## src/rtl/somador_bcd_3_reg.sv

```systemverilog
// Registered 3-digit BCD adder: {cout,sum} = a + b + cin, one clock of latency.
// Optional input-digit checking on bcd_err is built when BCD_CHECK_EN is defined.
module somador_bcd_3_reg (
  input  logic        clk,
  input  logic        rst_n,
  input  logic        in_valid,
  input  logic [11:0] a,
  input  logic [11:0] b,
  input  logic        cin,
  output logic [11:0] sum,
  output logic        cout,
  output logic        out_valid,
  output logic        bcd_err
);

  // One decimal digit cell: returns {carry_out, digit}. Non-BCD inputs follow
  // the same rule, so the result stays deterministic.
  function automatic logic [4:0] bcd_cell(input logic [3:0] x,
                                          input logic [3:0] y,
                                          input logic       c);
    logic [4:0] t;
    logic [4:0] adj;
    t   = {1'b0, x} + {1'b0, y} + {4'b0000, c};
    adj = t + 5'd6;
    if (t > 5'd9) begin
      bcd_cell = {1'b1, adj[3:0]};
    end else begin
      bcd_cell = {1'b0, t[3:0]};
    end
  endfunction

  // True when a 4-bit digit is outside 0..9.
  function automatic logic digit_bad(input logic [3:0] d);
    digit_bad = (d > 4'd9);
  endfunction

  logic [4:0]  cell0_s;
  logic [4:0]  cell1_s;
  logic [4:0]  cell2_s;
  logic [11:0] sum_d;
  logic        cout_d;
  logic [11:0] sum_q;
  logic        cout_q;
  logic        out_valid_q;

  // Ripple-carry chain through the three digit cells.
  always_comb begin
    cell0_s = bcd_cell(a[3:0],  b[3:0],  cin);
    cell1_s = bcd_cell(a[7:4],  b[7:4],  cell0_s[4]);
    cell2_s = bcd_cell(a[11:8], b[11:8], cell1_s[4]);
    sum_d   = {cell2_s[3:0], cell1_s[3:0], cell0_s[3:0]};
    cout_d  = cell2_s[4];
  end

  // Output register: capture on in_valid, hold otherwise; reset wins.
  always_ff @(posedge clk) begin
    if (!rst_n) begin
      sum_q       <= 12'h000;
      cout_q      <= 1'b0;
      out_valid_q <= 1'b0;
    end else if (in_valid) begin
      sum_q       <= sum_d;
      cout_q      <= cout_d;
      out_valid_q <= 1'b1;
    end else begin
      sum_q       <= sum_q;
      cout_q      <= cout_q;
      out_valid_q <= 1'b0;
    end
  end

`ifdef BCD_CHECK_EN
  logic bcd_err_d;
  logic bcd_err_q;

  // OR of the per-digit range checks over both operands.
  always_comb begin
    bcd_err_d = digit_bad(a[3:0]) | digit_bad(a[7:4]) | digit_bad(a[11:8]) |
                digit_bad(b[3:0]) | digit_bad(b[7:4]) | digit_bad(b[11:8]);
  end

  // Error flag follows the same capture/hold rule as the sum.
  always_ff @(posedge clk) begin
    if (!rst_n) begin
      bcd_err_q <= 1'b0;
    end else if (in_valid) begin
      bcd_err_q <= bcd_err_d;
    end else begin
      bcd_err_q <= bcd_err_q;
    end
  end

  assign bcd_err = bcd_err_q;
`else
  assign bcd_err = 1'b0;
`endif

  assign sum       = sum_q;
  assign cout      = cout_q;
  assign out_valid = out_valid_q;

endmodule

```

## config.mk

```make
export PLATFORM = ihp-sg13g2
export DESIGN_NAME = somador_bcd_3_reg
export DESIGN_NICKNAME = d
export VERILOG_FILES = /design/src/rtl/somador_bcd_3_reg.sv
export SDC_FILE = /design/constraint.sdc
export NUM_CORES = 1
export LEC_CHECK = 0
export BUFFER_PORTS_ARGS = -buffer_cell sg13g2_buf_2
export CAP_MARGIN = 10
export CORE_MARGIN = 35
export CORE_UTILIZATION = 40
export CTS_BUF_LIST = sg13g2_buf_8
export CTS_CLUSTER_DIAMETER = 200
export DETAILED_ROUTE_END_ITERATION = 6
export HOLD_SLACK_MARGIN = 0.08
export PLACE_DENSITY = 0.66
export SLEW_MARGIN = 20
export SYNTH_ARGS = -nofsm -noshare
export SYNTH_HDL_FRONTEND = slang
export SYNTH_SLANG_ARGS = --single-unit
```

## constraint.sdc

```tcl
create_clock -name clk -period 2.5 [get_ports clk]
set_input_delay 0.25 -clock clk [delete_from_list [all_inputs] [get_ports clk]]
set_output_delay 0.25 -clock clk [all_outputs]
set_load 0.02 [all_outputs]
```

* Yosys cells after proc, flatten, opt, wreduce, memory -nomap -nowiden
Index checks and enable logic that the tools add are counted.
** Cells by class
- Add/sub/neg operators :: 9
- Order comparisons :: 3
- Muxes and demuxes :: 4
** Operator list (number)
- 4-bit by 4-bit adder with 5-bit output :: 3
- 5-bit by 1-bit adder with 5-bit output :: 3
- 5-bit by 4-bit greater-than comparator with 1-bit output, second input constant :: 3
- 5-bit two-way mux :: 3
- 4-bit by 3-bit adder with 4-bit output, second input constant :: 3
- 1-bit two-way mux :: 1
** Storage, ports and cells
- Flip-flop bits (word level) :: 14
- Bits of input ports :: 28
- Output and inout port bits :: 15
- Logic and storage cells :: 19

* Longest topological paths before layout
Gate-level depths: netlist of run 1.
- Word-level depth :: 10
- Gate-level depth with buffers :: 16
- Gate-level depth less buffers :: 13

* Least setup slack after synthesis of run 1
No wires, ideal clock.
- Path type :: input -> register
- From :: input b[0]
- To :: register sum_q[9] (netlist: sum[9])
- Setup time :: 0.117 ns
- Arrival :: 2.035 ns
- Data required time :: 2.383 ns
- Setup slack :: 0.348 ns
- Stages on the path :: 15
- Path buffers :: 2
- Cells stage by stage :: o21ai_1 > buf_2 > nand2_2 > nor4_2 > nor4_1 > nor4_2 > a22oi_1 > nor3_2 > a221oi_1 > or3_1 > buf_4 > xnor2_1 > xnor2_1 > nor4_2 > a21o_1
** On the way
- Longest elaborated chain between the ends :: 10
- Elaborated cells between the ends (all ways) :: 11
- Classes of those cells :: 5 x add/sub; 3 x order compare; 3 x mux
** RTL lines
- from (decl) :: line 8 : input logic [11:0] b,
- 4-bit by 4-bit adder with 5-bit output * :: line 23 : t = {1'b0, x} + {1'b0, y} + {4'b0000, c};
- 5-bit by 1-bit adder with 5-bit output * :: line 23
- 5-bit by 4-bit greater-than comparator with 1-bit output * :: line 25 : if (t > 5'd9) begin
- 5-bit two-way mux * :: line 25
- 5-bit by 1-bit adder with 5-bit output * :: line 23
- 5-bit by 4-bit greater-than comparator with 1-bit output * :: line 25
- 5-bit two-way mux * :: line 25
- 5-bit by 1-bit adder with 5-bit output * :: line 23
- 4-bit by 3-bit adder with 4-bit output or 5-bit by 4-bit greater-than comparator with 1-bit output (tied branches) :: line 24, 25
- 5-bit two-way mux * :: line 25
- to (signal assigned) :: line 62 : sum_q <= sum_d;
- to (signal assigned) :: line 66 : sum_q <= sum_q;
- to (decl) :: line 42 : logic [11:0] sum_q;
Mark *: on every way between the ends. The rest lies on a longest branch, timed or not.
A chain may end at the register's enable or synchronous reset.

* Worst setup path after layout of run 1
- From :: input b[0]
- To :: register sum_q[11] (netlist: sum[11])
Same word-level chain as after synthesis.

==> impl_metrics.json, run 1 <==
{
  "num_vias": 2060,
  "cts_sinks": 14,
  "grt-ovfl-total": 0,
  "place_inst": 342,
  "row_count": 23,
  "start_util": 0.427,
  "setup_tns_ps": 0,
  "io-pin-count": 43,
  "achievable-frequency_mhz": 436,
  "synth.top_cell.area_share": 0.200,
  "start_kind": "primary input",
  "io_buffers": 41,
  "drt_iter0_drc": 109,
  "clock_latency_ps": 130,
  "synth.area.top_cells": "dfrbpq_1, a21oi_1, xnor2_1",
  "skew_ps": 0,
  "leakage_nw": 262,
  "cts_buffer_depth": 2,
  "reg2regPathDepth": 3,
  "min_period_ps": 2290,
  "required_ps": 2500,
  "r2r_end": "sum[4]",
  "relSlewSlack": 0.892,
  "postRouteAntennaNets": 0,
  "gp_congestion": 0.493,
  "synth_flop_cell": "dfrbpq_1",
  "power_density_nw_per_um2": 191,
  "grt_pass1_vias": 2111,
  "die-area_sq_um": 26400,
  "setup_viol_count_final": 0,
  "numCtsBuffers": 3,
  "antenna_found_initial": 0,
  "hpwlAfterDp_mm": 6.72,
  "nets": 376,
  "drive_above_1_share": 0.159,
  "drv_cap": 0,
  "grt_pass1_wl_mm": 12.4,
  "slew_violations": 0,
  "whs_endpoint": "cout",
  "synth_area_leader_cell": "dfrbpq_1",
  "final_cells": 346,
  "yosysWarnings": 1,
  "synth_comb_area_leader": "simple AND/OR/NAND/NOR gates",
  "synth_seq_area_share": 0.200,
  "postRouteWirelength_mm": 7.88,
  "num_antenna_cells": 0,
  "end_kind": "register",
  "synth-xor-area-share": 0.0933,
  "ir_worst_vdd_uv": 2110,
  "min_path_type": "reg -> reg",
  "rr_startpoint": "sum[4]",
  "drcViolationCount": 0,
  "hold_buffers": 0,
  "ys_types": 33,
  "grt_max_degree": 9,
  "areaGrowthSynthToFinish_pct": 15.3,
  "min-delay-start": "cout",
  "worst_pin_slew_ps": 271,
  "via_per_inst": 5.95,
  "synth.mux.area_fraction": 0.0265,
  "synthCells": 285,
  "die_h_microns": 162,
  "clkTransAtPathRegs_ps": 30,
  "n_tap_cell": 0,
  "drv_fanout": 0,
  "core_sq_um": 8010,
  "synth_simple_gate_area_frac": 0.431,
  "status": "complete, no violations",
  "r2r_setup_slack_ps": 1980,
  "rsz0062_at_grt": "no",
  "wl_per_cell_microns": 22.8,
  "first_pass_iters": 4,
  "mappedNetlistArea_sq_um": 3420,
  "cts_root_buffer": "buf_8",
  "cts_tree": "done",
  "crit_arrival_ps": 2290,
  "critPathKind": "in -> reg",
  "hold_violations": 0,
  "synth_compound_area_frac": 0.186,
  "period_share": 0.917,
  "ys_ff_latch": 14,
  "worstHoldPathCells": 2,
  "die_w_microns": 162,
  "path_max_fanout": 8,
  "track_usage": 0.0391,
  "avgSynthCellArea_sq_um": 12.0,
  "htree_num_levels": 1
}
[worst max-delay path, stage by stage]
cell,delay [ps]
buf_2,80
nand2_1,190
and2_1,140
o21ai_1,210
nor4_1,120
nor4_2,220
a22oi_1,130
nor3_2,140
a221oi_1,100
or3_1,180
buf_1,130
a221oi_1,170
o21ai_1,80
and3_1,90
a21oi_1,60
[through the flow]
step           area, sq um  setup slack (ps)  total power [mW]  hold WS [ps]  utilization
2_1_floorplan         3520               348             0.537           321            -
6_report              3940               209             0.752           285        0.492
3_5_place_dp          3860              59.0             0.617           284        0.482
3_3_place_gp          3860               116             0.612           278        0.482
5_1_grt               3940              2.55             0.793           311        0.492
4_1_cts               3930               189             0.756           292        0.491
[how the worst max path moves through the flow]
stage | start | to | slack, ps | cells after the start
floorplan | b[0] | sum[9] | 350 | 15
global placement | b[0] | sum[11] | 120 | 16
detailed placement | b[0] | sum[11] | 60 | 16
CTS | b[0] | sum[11] | 190 | 16
global route | b[0] | sum[11] | 3 | 15
finish | b[0] | sum[11] | 210 | 15
[Yosys cell counts, drive strengths merged (2+ instances only)]
master,instances
nand2,29
nor2,27
a21oi,26
o21ai,24
and2,17
nand4,17
xnor2,16
buf,15
dfrbpq,14
nand3,13
nor2b,11
nor3,9
inv,8
nand2b,8
nor4,7
a221oi,6
or3,6
xor2,6
a21o,5
mux2,5
or2,4
a22oi,3
and3,3
and4,2
or4,2
[what timing repair did]
| item | CTS | global route |
|---|---|---|
| setup buffers | 0 | 1 |
| gates resized for setup | 0 | 1 |
| endpoints found under the hold margin | 0 | 0 |
| endpoints found under the setup margin | 0 | 4 |
[per-layer routing]
layer | wire length, microns | share of wire | vias up | global-route usage
Metal1 | - | - | 1128 | -
Metal2 | 4010 | 0.51 | 922 | 0.0882
Metal3 | 3840 | 0.49 | 10 | 0.0699
Metal4 | 26 | 0.0033 | 0 | 0
Metal5 | 0 | 0 | - | 0
[power by group]
group	switching [mW]	internal, mW
combinational	0.157	0.118
clock	0.0486	0.0885
sequential	0.00711	0.332
total	0.213	0.538
[final cells by class]
type                    instances  area, sq um
fillers                       539         4070
multi-input cells             246         2520
flip-flops and latches         14          686
repair buffers                 60          513
tie cells                      15          109
clock buffers                   3         70.8
inverters                       8         43.5
[cells in the final DEF (no fill, tap or decap), drive strengths merged, types with 4 or more instances in the layout]
master	instances
dfrbpq	14
inv	8
a21o	5
xor2	6
or2	4
xnor2	16
o21ai	24
or3	6
mux2	5
buf	63
and2	17
tiehi	14
nand2	29
nand2b	8
nor3	9
nand4	17
nor2b	11
nor4	7
nand3	13
a221oi	6
nor2	27
a21oi	26
[logic make-up after synthesis]
kind of cell,after synthesis
multiplexers,5
other,2
flip-flops,14
AND/OR/NAND/NOR,155
AO/OA/AOI/OAI,64
buffers and inverters,23
XOR/XNOR,22
[sequential cells by signal, summed over array words and instances, names as in the netlist]
signal / cells
cout: 1
out_valid: 1
sum: 12
Note: power is estimated with default switching activity, not from simulation.
==> run 2: changes to the inputs <==
--- a/config.mk
+++ b/config.mk
@@ -14,6 +14,7 @@
 export DETAILED_ROUTE_END_ITERATION = 6
 export HOLD_SLACK_MARGIN = 0.08
 export PLACE_DENSITY = 0.66
+export RECOVER_POWER = 25
 export SLEW_MARGIN = 20
 export SYNTH_ARGS = -nofsm -noshare
 export SYNTH_HDL_FRONTEND = slang
==> run 2 against run 1 <==
Sequential share of layout area hardly changed. Cell count stayed put. Global-route usage stayed put. Non-clock buffer count stayed put. Maximum frequency hardly changed. Register-to-register slack hardly changed. Clock skew stayed put. Highest routed layer unchanged. Largest cell class unchanged. Sequential cell count stayed put. Largest power group unchanged.
==> impl_metrics.json, run 2 (synthesis results as in run 1) <==
{
  "setup_tns_ps": 0,
  "r2r_setup_slack_ps": 1980,
  "die_w_microns": 162,
  "end_kind": "register",
  "relSlewSlack": 0.892,
  "layout_common_cells": "buf_2, nand2_1, nor2_1, a21oi_1, o21ai_1",
  "period_share": 0.917,
  "crit_arrival_ps": 2290,
  "numCtsBuffers": 3,
  "design_area_sq_um": 3930,
  "grt_pass1_vias": 2111,
  "hpwlAfterDp_mm": 6.72,
  "whs_endpoint": "cout",
  "nets": 376,
  "r2r_end": "sum[4]",
  "clock_latency_ps": 130,
  "worstHoldPathCells": 2,
  "final_common_cell": "buf_2",
  "fin_util": 0.491,
  "first_pass_iters": 4,
  "cts_buffer_depth": 2,
  "n_tap_cell": 0,
  "hold_buffers": 0,
  "num_vias": 2057,
  "path_max_fanout": 8,
  "leakage_nw": 262,
  "setup_viol_count_final": 0,
  "largest_reg_flops": 12,
  "htree_num_levels": 1,
  "areaGrowthSynthToFinish_pct": 15.0,
  "power_density_nw_per_um2": 191,
  "start_util": 0.427,
  "track_usage": 0.0391,
  "cts_sinks": 14,
  "ir_worst_vdd_uv": 2080,
  "achievable-frequency_mhz": 436,
  "grt-ovfl-total": 0,
  "min_path_type": "reg -> reg",
  "die-area_sq_um": 26400,
  "status": "complete, no violations",
  "grt_max_degree": 9,
  "antenna_found_initial": 0,
  "num_antenna_cells": 0,
  "required_ps": 2500,
  "via_per_inst": 5.95,
  "critPathKind": "in -> reg",
  "skew_ps": 0,
  "cts_root_buffer": "buf_8",
  "start_kind": "primary input",
  "worst_pin_slew_ps": 271,
  "clkTransAtPathRegs_ps": 30,
  "rsz0062_at_grt": "no",
  "n_fill_cell": 540,
  "core_sq_um": 8010,
  "rr_startpoint": "sum[4]",
  "postRouteAntennaNets": 0,
  "cts_tree": "done",
  "gp_congestion": 0.493,
  "drv_fanout": 0,
  "dpl-instance-area_sq_um": 3860,
  "min_period_ps": 2290,
  "drv_cap": 0,
  "min-delay-start": "cout",
  "drive_above_1_share": 0.142,
  "wl_per_cell_microns": 22.7,
  "io_buffers": 41,
  "slew_violations": 0,
  "io-pin-count": 43,
  "postRouteWirelength_mm": 7.87,
  "die_h_microns": 162,
  "reg2regPathDepth": 3,
  "hold_violations": 0,
  "grt_pass1_wl_mm": 12.4,
  "drcViolationCount": 0,
  "drt_iter0_drc": 108,
  "row_count": 23
}
## run 2: cell types whose count changed in the layout (fill, tap and decap cells not counted)
| cell | previous run | this run |
|---|---|---|
| buf_1 | 17 | 23 |
| buf_2 | 43 | 37 |
## run 2: worst max-delay path, cell delays in order
cell and delay, ps:
buf_2 80, nand2_1 190, and2_1 140, o21ai_1 210
nor4_1 120, nor4_2 220, a22oi_1 130, nor3_2 140
a221oi_1 100, or3_1 180, buf_1 130, a221oi_1 170
o21ai_1 80, and3_1 90, a21oi_1 60
## run 2: report_power, final
group | internal, mW | switching, mW
registers | 0.332 | 0.00698
logic | 0.116 | 0.158
clock network | 0.0885 | 0.0483
total | 0.537 | 0.213
## run 2: stage by stage
stage	setup WS [ps]	hold slack (ps)	total power, mW	cells
after detailed placement	59.0	284	0.617	342
after floorplan	348	321	0.537	298
final	208	283	0.750	346
after global routing	1.77	311	0.791	346
after CTS	189	292	0.756	345
after global placement	116	278	0.612	342
## run 2: per-layer routing
metal	global-route usage	routed length [microns]
Metal2	0.0882	4010
Metal3	0.0699	3830
Metal4	0	26
Metal5	0	0
## run 2: final cells by class
| type | instances | area (sq um) | share of cell area |
|---|---|---|---|
| multi-input cells | 246 | 2520 | 0.641 |
| clock buffers | 3 | 70.8 | 0.0180 |
| tie cells | 15 | 109 | 0.0277 |
| repair buffers | 60 | 503 | 0.128 |
| flip-flops and latches | 14 | 686 | 0.174 |
| inverters | 8 | 43.5 | 0.0111 |
## run 2: what timing repair did
| item | CTS | global route |
|---|---|---|
| resized for setup | 0 | 1 |
| setup endpoints to repair | 0 | 4 |
| hold endpoints to repair | 0 | 0 |
| setup buffers | 0 | 1 |
## run 2: how the worst max path moves through the flow
stage | start | to | cells past startpoint
after floorplan | b[0] | sum[9] | 15
after global placement | b[0] | sum[11] | 16
after detailed placement | b[0] | sum[11] | 16
after CTS | b[0] | sum[11] | 16
after global routing | b[0] | sum[11] | 15
final | b[0] | sum[11] | 15
==> run 3: changes to the inputs <==
--- a/config.mk
+++ b/config.mk
@@ -8,12 +8,12 @@
 export BUFFER_PORTS_ARGS = -buffer_cell sg13g2_buf_2
 export CAP_MARGIN = 10
 export CORE_MARGIN = 35
-export CORE_UTILIZATION = 40
+export CORE_UTILIZATION = 30
 export CTS_BUF_LIST = sg13g2_buf_8
 export CTS_CLUSTER_DIAMETER = 200
 export DETAILED_ROUTE_END_ITERATION = 6
 export HOLD_SLACK_MARGIN = 0.08
-export PLACE_DENSITY = 0.66
+export PLACE_DENSITY = 0.53
 export RECOVER_POWER = 25
 export SLEW_MARGIN = 20
 export SYNTH_ARGS = -nofsm -noshare
==> run 3 against run 2 <==
Utilization shrank 13 points. Clock skew is the same. Highest routed layer unchanged. Cell count is 1.2% higher. Final area up 0.83%. Clock-buffer cell count did not move. Sequential cell count stayed put.
==> impl_metrics.json, run 3 (synthesis results as in run 1) <==
{
  "reg2regPathDepth": 3,
  "hold_buffers": 0,
  "row_count": 27,
  "drive_above_1_share": 0.137,
  "io_buffers": 41,
  "hpwlAfterDp_mm": 6.94,
  "final_cells": 350,
  "skew_ps": 0,
  "drcViolationCount": 0,
  "die-area_sq_um": 31300,
  "antenna_found_initial": 0,
  "final-seq-area_sq_um": 686,
  "num_antenna_cells": 0,
  "areaGrowthSynthToFinish_pct": 15.9,
  "ir_worst_vdd_uv": 1500,
  "wl_per_cell_microns": 23.4,
  "end_kind": "register",
  "postRouteWirelength_mm": 8.18,
  "min_path_type": "reg -> reg",
  "grt_max_degree": 9,
  "multi_input_area_sq_um": 2520,
  "start_util": 0.315,
  "pre_cts_ws_ps": 8.09,
  "num_vias": 2086,
  "critPathKind": "in -> reg",
  "cts_tree": "done",
  "worst_pin_slew_ps": 292,
  "largest_reg_flops": 12,
  "period_share": 0.923,
  "final_common_cell": "buf_2",
  "use_metal2": 0.0796,
  "wirelength_metal2_mm": 4.11,
  "n_fill_cell": 781,
  "p_total_mw": 0.752,
  "gp_congestion": 0.488,
  "via_per_inst": 5.96,
  "start_kind": "primary input",
  "n_tap_cell": 0,
  "die_w_microns": 177,
  "timing.final.ws_setup_ps": 191,
  "grt_use_metal4": 0,
  "setup_tns_ps": 0,
  "grt-ovfl-total": 0,
  "cts_buffer_depth": 2,
  "numCtsBuffers": 3,
  "track_usage": 0.0346,
  "die_h_microns": 177,
  "drt_iter0_drc": 51,
  "wl_metal4_microns": 64,
  "crit_arrival_ps": 2320,
  "core_sq_um": 10900,
  "min_period_ps": 2310,
  "htree_num_levels": 1,
  "grt_pass1_wl_mm": 13.0,
  "cts_sinks": 14,
  "grt_pass1_vias": 2183,
  "postRouteAntennaNets": 0,
  "drv_fanout": 0,
  "path_max_fanout": 5,
  "first_pass_iters": 4,
  "place_inst": 345,
  "power_density_nw_per_um2": 190,
  "achievable-frequency_mhz": 433,
  "wl_metal3_mm": 4.00,
  "layout_common_cells": "buf_2, buf_1, nand2_1, nor2_1, a21oi_1",
  "slew_violations": 0,
  "busiest_layer": "Metal2",
  "clock_latency_ps": 130,
  "status": "complete, no violations",
  "worstHoldPathCells": 2,
  "setup_viol_count_final": 0,
  "use_metal3": 0.0605,
  "hold_violations": 0,
  "nets": 380,
  "cts_root_buffer": "buf_8",
  "required_ps": 2510,
  "clkTransAtPathRegs_ps": 30,
  "drv_cap": 0,
  "leakage_nw": 434,
  "rsz0062_at_grt": "no",
  "io-pin-count": 43,
  "relSlewSlack": 0.884
}
run 3: critical path: stages:
cell	delay, ps
buf_2	70
buf_1	120
xnor2_1	140
nand2b_1	100
o21ai_1	200
nor4_1	110
nor4_2	220
a22oi_1	130
nor3_2	150
a221oi_1	100
or3_1	180
xnor2_1	210
xnor2_1	140
nor4_2	100
a21o_1	90
run 3: worst paths after layout:
| path | startpoint | to | slack, ps |
|---|---|---|---|
| worst max register to register | sum[4] | sum[4] | 1990 |
| worst min-delay path | cout | cout | 310 |
| worst min register to register | cout | cout | 310 |
| worst max-delay path | b[1] | sum[9] | 190 |
run 3: metrics by stage:
step                      utilization  area [sq um]  hold WS (ps)
after floorplan                     -          3520           321
after global placement          0.357          3880           279
after detailed placement        0.357          3880           296
after CTS                       0.364          3960           304
after global routing            0.365          3970           318
final                           0.365          3970           306
run 3: area by class of cell:
type,instances,area share
multi-input cells,246,0.636
clock buffers,3,0.0178
flip-flops and latches,14,0.173
tie cells,15,0.0274
inverters,8,0.0110
repair buffers,64,0.135
run 3: repair_timing:
action / 4_1_cts / 5_1_grt
setup buffers: 0 / 2
gates resized for setup: 0 / 1
endpoints found under the setup margin: 0 / 4
run 3: per-layer routing:
metal,vias to the layer above,share of wire
Metal1,1137,-
Metal5,-,0
Metal4,0,0.0078
Metal2,932,0.50
Metal3,17,0.49
run 3: power breakdown:
part / switching, mW / internal (mW)
sequential: 0.00672 / 0.332
combinational: 0.158 / 0.116
clock: 0.0499 / 0.0885
total: 0.215 / 0.537
